[config.mk]
export PLATFORM = ihp-sg13g2
export DESIGN_NAME = button_cursor_ctrl
export DESIGN_NICKNAME = d
export VERILOG_FILES = /design/src/rtl/button_cursor_ctrl.sv
export SDC_FILE = /design/constraint.sdc
export NUM_CORES = 1
export LEC_CHECK = 0
export ABC_AREA = 1
export BUFFER_PORTS_ARGS = -buffer_cell sg13g2_buf_2
export CAP_MARGIN = 10
export CELL_PAD_IN_SITES_DETAIL_PLACEMENT = 1
export CELL_PAD_IN_SITES_GLOBAL_PLACEMENT = 1
export CORE_UTILIZATION = 35
export DETAILED_ROUTE_END_ITERATION = 12
export GPL_ROUTABILITY_DRIVEN = 0
export PLACE_DENSITY = 0.65
export SLEW_MARGIN = 20
export SYNTH_ARGS = -nofsm -noshare
export SYNTH_HDL_FRONTEND = slang
export SYNTH_SLANG_ARGS = --single-unit
[constraint.sdc]
create_clock -name clk -period 1.3 [get_ports clk]
set_clock_uncertainty 0.2 [all_clocks]
set_input_delay 0.195 -clock clk [delete_from_list [all_inputs] [get_ports clk]]
set_output_delay 0.195 -clock clk [all_outputs]
set_load 0.1 [all_outputs]
[src/rtl/button_cursor_ctrl.sv]
// button_cursor_ctrl: sync/debounce move+select buttons, own board cursor, hand selections to game core
//   clk, rst (async active-low) ; move_n, select_n raw active-low buttons ; en gates presses
//   sel_valid/sel_cell/sel_ready selection handshake ; cursor, cursor_onehot, move_pulse cursor view
module button_cursor_ctrl #(
  parameter int DEBOUNCE_CYCLES = 4,
  parameter int NUM_CELLS = 16,
  parameter int CW = 4
) (
  input  logic                 clk,
  input  logic                 rst,
  input  logic                 move_n,
  input  logic                 select_n,
  input  logic                 en,
  input  logic                 sel_ready,
  output logic                 sel_valid,
  output logic [CW-1:0]        sel_cell,
  output logic [CW-1:0]        cursor,
  output logic [NUM_CELLS-1:0] cursor_onehot,
  output logic                 move_pulse
);
  localparam int NW = $clog2(DEBOUNCE_CYCLES + 1);
  localparam logic [NW-1:0] CNT_LAST = NW'(DEBOUNCE_CYCLES - 1);
  localparam logic [CW-1:0] CUR_LAST = CW'(NUM_CELLS - 1);
  localparam logic [0:0] IDLE = 1'b0;
  localparam logic [0:0] PEND = 1'b1;
  // bit 0 = move, bit 1 = select
  logic [1:0] s1_q, s2_q, st_q, st_d, prev_q, press;
  logic [NW-1:0] cnt_q [2];
  logic [NW-1:0] cnt_d [2];
  logic [CW-1:0] cursor_q, cursor_d, sel_cell_q, sel_cell_d;
  logic [NUM_CELLS-1:0] onehot_q, onehot_d;
  logic [0:0] state_q, state_d;
  logic move_pulse_q, move_pulse_d;
  always_comb begin
    st_d = st_q;
    cnt_d = cnt_q;
    for (int i = 0; i < 2; i++) begin
      if (s2_q[i] == st_q[i]) cnt_d[i] = '0;
      else if (cnt_q[i] == CNT_LAST) begin
        st_d[i] = s2_q[i];
        cnt_d[i] = '0;
      end else cnt_d[i] = cnt_q[i] + 1'b1;
    end
    // press is the single cycle after the debounced level falls
    press = prev_q & ~st_q;
    move_pulse_d = press[0] && en;
    cursor_d = move_pulse_d ? ((cursor_q == CUR_LAST) ? '0 : cursor_q + 1'b1) : cursor_q;
    onehot_d = NUM_CELLS'(1) << cursor_d;
    state_d = (state_q == IDLE) ? ((press[1] && en) ? PEND : IDLE) : (sel_ready ? IDLE : PEND);
    // capture the pre-move cursor so a simultaneous move does not leak into the selection
    sel_cell_d = (state_q == IDLE && press[1] && en) ? cursor_q : sel_cell_q;
  end
  always_ff @(posedge clk or negedge rst) begin
    if (!rst) begin
      s1_q <= 2'b11;
      s2_q <= 2'b11;
      st_q <= 2'b11;
      prev_q <= 2'b11;
      cnt_q[0] <= '0;
      cnt_q[1] <= '0;
      cursor_q <= '0;
      onehot_q <= NUM_CELLS'(1);
      state_q <= IDLE;
      sel_cell_q <= '0;
      move_pulse_q <= 1'b0;
    end else begin
      s1_q <= {select_n, move_n};
      s2_q <= s1_q;
      st_q <= st_d;
      prev_q <= st_q;
      cnt_q <= cnt_d;
      cursor_q <= cursor_d;
      onehot_q <= onehot_d;
      state_q <= state_d;
      sel_cell_q <= sel_cell_d;
      move_pulse_q <= move_pulse_d;
    end
  end
  assign sel_valid = (state_q == PEND);
  assign sel_cell = sel_cell_q;
  assign cursor = cursor_q;
  assign cursor_onehot = onehot_q;
  assign move_pulse = move_pulse_q;
endmodule
==> qor.yml, run 1 <==
nWellTaps: 0
cap_violations: 0
cp_max_fo: 5
setup_viol: 0
vias_per_cell: 5.06
clkTransAtPathRegs_ns: 0.04
avgSynthCellArea_um2: 21.2
r2r_slack_ns: 0.08
cts.sinks: 40
slew_viol_final: 0
drv_fanout: 0
wl_um: 4500
final_cell_mix: "buf_2, dfrbpq_1, nor2_1"
place_inst: 168
run_status: "finished clean"
fin_crit_sh: 0.936
synth-compound-area-share: 0.0204
num_rows: 22
synth_comb_area_leader: "simple AND/OR/NAND/NOR gates"
hold_ws_ns: 0.0102
power_mw: 4.70
drt_iter0_drc: 65
cts_made_buffers: 9
switching_share: 0.375
antenna_found_initial: 0
dr_total_vias: 1001
setup-tns-final_ns: 0
place_ws_ns: 0.000884
h-tree-depth: 3
crit_type: "flop to flop"
comb_power_share: 0.377
grt_pass1_wl_um: 7070
p_clk_frac: 0.125
grt_usage: 0.0445
synth.mux.area_fraction: 0.0136
fin_nets: 199
r2r-end: "cursor_onehot[4]"
startpoint_type: "flop"
hold_viol_final: 0
antennaDiodeCount: 0
fin_cells: 198
dp_hpwl_um: 3380
r2r_start: "prev_q[0]"
hp-start: "s1_q[0]"
switchingPower_mw: 1.77
end_kind: "flop"
area_growth_syn_to_layout_pct: 28.9
yosys.area_share.simple: 0.164
seq_area_um2: 1970
die_w_um: 122
clk_latency_ns: 0.22
fmax_ghz: 0.821
syn_inst: 126
slew-limit-headroom: 0.913
yosysUniqueCellTypes: 17
power_leakage_nw: 239
ys_seq_area_frac: 0.735
die_area_um2: 15000
cts_tree: "built"
worst_slew_pin_slew_ns: 0.217
synth_xor_area_frac: 0.0327
drcViolationCount: 0
seqPwrFrac: 0.499
r2r_cells: 6
drt_first_pass_iters: 3
cts.root.buffer_cell: "buf_4"
yosysWarnings: 1
ios: 32
drtAntennaViolNets: 0
synth_nets: 132
worst_slack_ns: 0.0826
ys_ff_latch: 40
placeableCoreArea_um2: 7220
routedWlPerCell_um: 22.7
grt_pass1_vias: 1131
rsz0062_at_grt: "yes"
worstPathRequired_ns: 1.20
syn_area_um2: 2670
final_area_um2: 3440
drive_gt1_frac: 0.328
place_area_um2: 3040
overflow: 0
utilization: 0.476
multi_input_area_um2: 653
vdd_drop_max_mv: 9.44
hold_path_class: "flop to flop"
fill_cells: 475
start_util: 0.369
clock_path_buffers: 2
hold_depth: 0
powerDensity_nw_per_um2: 1370
p_int_mw: 2.94
grt_max_degree: 9
die_h_um: 122
min_period_ns: 1.22
arrival_ns: 1.12
numPortBuffers: 31
hold_end: "s2_q[0]"
final_common_cell: "buf_2"
==> cell usage after synthesis <==
cell type  instances  share of area
a21oi_1            1         0.0034
nand2_2            1         0.0041
nand2_1           21          0.057
nor2b_2            1         0.0048
dfrbpq_1          40           0.73
inv_1             13          0.027
nor2_1            26          0.071
nand3_1            2         0.0068
nand4_1            1         0.0041
mux2_1             2          0.014
and3_1             2         0.0095
buf_1              1         0.0027
o21ai_1            5          0.017
xnor2_1            4          0.022
xor2_1             2          0.011
inv_2              2         0.0054
nor3_1             2         0.0068
==> registers in the layout, summed over array words and instances (netlist names) <==
| signal | cells |
|---|---|
| cursor | 4 |
| move_pulse | 1 |
| st_q | 2 |
| prev_q | 2 |
| s1_q | 2 |
| s2_q | 2 |
| sel_valid | 1 |
| cnt_q | 6 |
| cursor_onehot | 16 |
| sel_cell | 4 |
==> critical path: stages (launching register included) <==
cell and delay, ns:
dfrbpq_1 0.18, inv_2 0.02, nor2b_2 0.14, nand4_1 0.23, xnor2_1 0.16, buf_2 0.11
nor2_1 0.05
==> worst max path at each step <==
stage | from | end | cells past startpoint
after floorplan | cursor[3] | cursor_onehot[0] | 3
after global placement | en | cursor_onehot[6] | 6
after detailed placement | en | cursor_onehot[2] | 8
after CTS | st_q[0] | cursor_onehot[7] | 8
after global routing | st_q[0] | cursor_onehot[13] | 8
final | prev_q[0] | cursor_onehot[4] | 6
==> metal layers <==
metal,vias up,global-route usage,wire length [um]
Metal1,561,-,-
Metal2,438,0.124,2800
Metal5,-,0,0
Metal3,2,0.0615,1680
Metal4,0,0,14
==> kinds of logic (layout without fill, tap and decap cells) <==
logic type	count (synthesis)	after routing
AOI/OAI and AO/OA	6	6
xor gates and xnor gates	6	6
buffers and inverters	16	88
DFF	40	40
muxes	2	2
and+or+nand+nor	56	56
==> power groups by stage <==
stage	sequential, mW	clock [mW]	combinational (mW)
after floorplan	3.18	0	0.414
after global placement	2.36	0	1.61
after detailed placement	2.37	0	1.64
after CTS	2.35	0.606	1.70
after global routing	2.38	0.659	1.89
final	2.35	0.586	1.77
==> layout make-up <==
type,instances,share of cell area
clock buffer,16,0.0528
timing repair buffer,57,0.160
sequential,40,0.572
inverter,15,0.0248
multi-input combinational,70,0.190
==> timing repair <==
action / in CTS / in global routing
gates resized for setup: 1 / 11
setup endpoints to repair: 2 / 17
pin swaps: 1 / 7
hold endpoints to repair: 6 / 0
cloned: 0 / 0
setup buffers: 2 / 5
hold buffers: 7 / 0
No activity file was read; power rests on OpenSTA's default activity.
==> run 2: changes to the inputs <==
--- a/config.mk
+++ b/config.mk
@@ -10,10 +10,11 @@
 export CAP_MARGIN = 10
 export CELL_PAD_IN_SITES_DETAIL_PLACEMENT = 1
 export CELL_PAD_IN_SITES_GLOBAL_PLACEMENT = 1
-export CORE_UTILIZATION = 35
+export CORE_ASPECT_RATIO = 0.5
+export CORE_UTILIZATION = 30
 export DETAILED_ROUTE_END_ITERATION = 12
 export GPL_ROUTABILITY_DRIVEN = 0
-export PLACE_DENSITY = 0.65
+export PLACE_DENSITY = 0.57
 export SLEW_MARGIN = 20
 export SYNTH_ARGS = -nofsm -noshare
 export SYNTH_HDL_FRONTEND = slang
==> qor.yml, run 2 (synthesized netlist as in run 1, its figures left out) <==
crit_type: "flop to flop"
dr_total_vias: 963
r2r_start: "prev_q[0]"
drive_gt1_frac: 0.342
arrival_ns: 1.12
num_rows: 17
drcViolationCount: 0
slew-limit-headroom: 0.910
clock_path_buffers: 2
vdd_drop_max_mv: 8.98
cts.sinks: 40
final_common_cell: "dfrbpq_1"
largest_reg_flops: 16
r2r_cells: 8
worst_slew_pin_slew_ns: 0.225
antenna_found_initial: 0
worstPathRequired_ns: 1.20
rsz0062_at_grt: "yes"
ios: 32
antennaDiodeCount: 0
cts.root.buffer_cell: "buf_4"
routedWlPerCell_um: 22.2
slew_viol_final: 0
hold_viol_final: 0
fmax_ghz: 0.824
nWellTaps: 0
cp_num_buf_inv: 3
setup_viol: 0
fin_nets: 197
drv_fanout: 0
r2r-end: "cursor_onehot[15]"
power_mw: 4.66
grt_pass1_wl_um: 7070
cp_cell_sequence: "inv_2, nor2b_2, xnor2_1, buf_1, inv_2, nor2_1, nand2_2, nor2_1"
run_status: "finished clean"
fill_cells: 585
clkTransAtPathRegs_ns: 0.04
cpMaxStageDelayCell: "dfrbpq_1"
dp_hpwl_um: 3270
wl_um: 4340
switchingPower_mw: 1.73
clk_latency_ns: 0.22
die_h_um: 102
drt_first_pass_iters: 4
utilization: 0.405
wl_metal4_um: 0
cp_max_fo: 5
seqPwrFrac: 0.503
die_area_um2: 17100
use_metal3: 0.0582
power_leakage_nw: 321
powerDensity_nw_per_um2: 1350
numPortBuffers: 31
cap_violations: 0
start_util: 0.312
area_growth_syn_to_layout_pct: 29.6
grt_usage: 0.0381
crit_family: "simple AND/OR/NAND/NOR gates"
p_int_mw: 2.93
grt_pass1_vias: 1056
switching_share: 0.371
die_w_um: 168
route.layer.metal2.wl_um: 2550
min_period_ns: 1.21
metal2_usage: 0.0989
placeableCoreArea_um2: 8540
r2r_slack_ns: 0.09
fin_crit_sh: 0.933
comb_power_share: 0.373
startpoint_type: "flop"
drt_iter0_drc: 50
slowest_delay_ns: 0.18
drtAntennaViolNets: 0
vias_per_cell: 4.91
cts_tree: "built"
h-tree-depth: 3
p_clk_frac: 0.124
globalRoutemetal4Util: 0
grt.busiest_layer: "Metal2"
end_kind: "flop"
final_cell_mix: "dfrbpq_1, buf_2, nor2_1"
cts_made_buffers: 9
overflow: 0
hold_path_class: "input pin to asynchronous set/reset pin"
grt_max_degree: 9
wl_metal3_um: 1790
run 2: cell types whose count changed in the layout (fill, tap and decap cells not counted), moves of 2 or more:
cell / change
buf_2: -5
buf_4: +4
nand2_1: -2
nand2_2: +2
run 2: worst max-delay path by stage:
stage,from,to,slack [ns],depth (start not counted)
after global placement,en,cursor_onehot[8],0.04,8
after global routing,st_q[0],cursor_onehot[0],-0.04,7
after detailed placement,en,cursor_onehot[4],0.007,7
after CTS,st_q[0],cursor_onehot[14],0.08,7
after floorplan,cursor[3],cursor_onehot[0],0.02,3
final,prev_q[0],cursor_onehot[15],0.09,8
run 2: metrics by stage:
step	instance area, um2	hold WS, ns	setup slack [ns]	cells	setup TNS (ns)
2_1_floorplan	2670	-0.0164	0.0176	126	0
3_3_place_gp	3080	-0.0135	0.0395	170	0
3_5_place_dp	3080	-0.0152	0.00741	170	0
4_1_cts	3360	0.0286	0.0814	192	0
5_1_grt	3460	0.0235	-0.0414	196	-0.296
6_report	3460	0.0316	0.0866	196	0
run 2: worst reg2reg max path, stage delays in order, from the launching register on:
cell and delay (ns):
dfrbpq_1 0.18, inv_2 0.03, nor2b_2 0.16, xnor2_1 0.13, buf_1 0.10, inv_2 0.03
nor2_1 0.11, nand2_2 0.09, nor2_1 0.07
run 2: repair_timing:
action	CTS	global route
setup buffers	0	4
hold buffers	6	0
endpoints found under the setup margin	0	12
hold endpoints to repair	6	0
resized for setup	0	15
run 2: area by class of cell:
cell class              instances  area [um2]  share of cell area
repair buffers                 55         564               0.163
clock buffers                  16         181              0.0525
multi-input cells              70         659               0.191
flip-flops and latches         40        1970               0.569
inverters                      15        85.3              0.0247
run 2: routing by layer:
metal   up-vias  share of wire
Metal1      559              -
Metal2      404           0.59
Metal3        0           0.41
Metal4        0              0
Metal5        -              0
run 2: power by group through the flow:
| stage | logic (mW) | registers, mW | clock network [mW] |
|---|---|---|---|
| after floorplan | 0.414 | 3.18 | 0 |
| after global placement | 1.66 | 2.36 | 0 |
| after detailed placement | 1.67 | 2.36 | 0 |
| after CTS | 1.69 | 2.34 | 0.599 |
| after global routing | 1.88 | 2.38 | 0.652 |
| final | 1.74 | 2.34 | 0.578 |
==> run 3: changes to the inputs <==
--- a/config.mk
+++ b/config.mk
@@ -11,10 +11,11 @@
 export CELL_PAD_IN_SITES_DETAIL_PLACEMENT = 1
 export CELL_PAD_IN_SITES_GLOBAL_PLACEMENT = 1
 export CORE_ASPECT_RATIO = 0.5
-export CORE_UTILIZATION = 30
+export CORE_UTILIZATION = 25
+export CTS_CLUSTER_SIZE = 7
 export DETAILED_ROUTE_END_ITERATION = 12
 export GPL_ROUTABILITY_DRIVEN = 0
-export PLACE_DENSITY = 0.57
+export PLACE_DENSITY = 0.49
 export SLEW_MARGIN = 20
 export SYNTH_ARGS = -nofsm -noshare
 export SYNTH_HDL_FRONTEND = slang
==> qor.yml, run 3 (synthesized netlist as in run 1, its figures left out) <==
power_leakage_nw: 406
nWellTaps: 0
fmax_ghz: 0.831
die_h_um: 108
crit_type: "flop to flop"
die_area_um2: 19600
overflow: 0
fin_nets: 197
largest_reg_flops: 16
wl_metal4_um: 0
drcViolationCount: 0
powerDensity_nw_per_um2: 1420
rsz0062_at_grt: "yes"
cts_made_buffers: 9
worst_slew_pin_slew_ns: 0.220
setup_viol: 0
antennaDiodeCount: 0
dr_total_vias: 1002
num_rows: 18
start_util: 0.270
cp_cell_sequence: "nand2_2, nor2b_2, nand4_1, buf_4, xnor2_1, buf_2, nor2_1"
r2r-end: "cursor_onehot[8]"
slew_viol_final: 0
cp_max_fo: 6
dp_hpwl_um: 3490
r2r_start: "st_q[0]"
antenna_found_initial: 0
worst_slack_ns: 0.0961
end_kind: "flop"
setup-tns-final_ns: 0
hold_viol_final: 0
clkTransAtPathRegs_ns: 0.03
drive_gt1_frac: 0.291
r2r_cells: 7
h-tree-depth: 3
numPortBuffers: 31
routedWlPerCell_um: 23.7
hold_path_class: "input pin to flop"
seq_area_um2: 1970
grt_usage: 0.0347
fin_crit_sh: 0.926
area_growth_syn_to_layout_pct: 30.5
cap_violations: 0
drv_fanout: 0
run_status: "finished clean"
grt_pass1_vias: 1118
cts_tree: "built"
crit_family: "simple AND/OR/NAND/NOR gates"
arrival_ns: 1.05
clk_latency_ns: 0.17
clock_path_buffers: 2
multi_input_area_um2: 631
min_period_ns: 1.20
wl_metal3_um: 1950
utilization: 0.352
grt_pass1_wl_um: 7390
grt_max_degree: 9
wl_um: 4640
cpMaxStageDelayCell: "dfrbpq_1"
crit_end: "cursor_onehot[8]"
cp.depth: 7
startpoint_type: "flop"
r2r_slack_ns: 0.1
drt_iter0_drc: 43
worstPathRequired_ns: 1.14
drtAntennaViolNets: 0
drt_first_pass_iters: 3
power_mw: 4.94
die_w_um: 181
cp_num_buf_inv: 2
cts.root.buffer_cell: "buf_8"
route.layer.metal2.wl_um: 2690
final_common_cell: "dfrbpq_1"
crit_path_start: "st_q[0]"
slew-limit-headroom: 0.912
vdd_drop_max_mv: 10.3
ios: 32
fill_cells: 686
vias_per_cell: 5.11
cts.sinks: 40
final_cell_mix: "dfrbpq_1, buf_2, nor2_1"
placeableCoreArea_um2: 9900
place_ws_ns: -0.0156
slowest_delay_ns: 0.19
==> run 3: cell count changes in the layout (fill, tap and decap cells not counted), moves of 2 or more <==
cell and change:
buf_4 -12, buf_8 +9, nor2_1 +6, nor2_2 -6
nand2_1 +3, nand2_2 -3, buf_1 +2, buf_2 +2
==> run 3: area by class of cell <==
cell class              count  share of cell area
inverters                  15              0.0245
clock buffers              16              0.0756
repair buffers             55               0.154
flip-flops and latches     40               0.564
multi-input cells          70               0.181
==> run 3: metal layers <==
metal,vias up,track usage,part of all wire
Metal5,-,0,0
Metal4,0,0,0
Metal3,0,0.0558,0.42
Metal2,440,0.0866,0.58
Metal1,562,-,-
==> run 3: power by group <==
part,switching (mW),internal (mW)
clock network,0.321,0.568
logic,1.32,0.389
registers,0.140,2.20
total,1.78,3.16
==> run 3: metrics by stage <==
step,hold WS (ns),instances,area [um2]
floorplan,-0.0164,126,2670
detailed placement,-0.0126,173,3100
global route,0.0236,196,3480
finish,0.0243,196,3480
CTS,0.0191,194,3440
global placement,-0.0157,173,3100
==> run 3: worst min-delay path, stage by stage <==
cell     delay, ns
buf_2         0.07
nand2_2       0.04
nor2b_2       0.05
==> run 3: timing repair <==
item,4_1_cts,5_1_grt
hold buffers,5,0
setup buffers,0,2
setup endpoints to repair,0,11
resized for setup,0,4
hold endpoints to repair,5,0
==> run 3: worst min-delay path by stage <==
stage	startpoint	endpoint	slack, ns	cells after the start
finish	en	move_pulse	0.02	3
CTS	en	move_pulse	0.02	3
floorplan	s1_q[0]	s2_q[0]	-0.02	0
global route	en	move_pulse	0.02	3
detailed placement	s1_q[1]	s2_q[1]	-0.01	0
global placement	s1_q[1]	s2_q[1]	-0.02	0
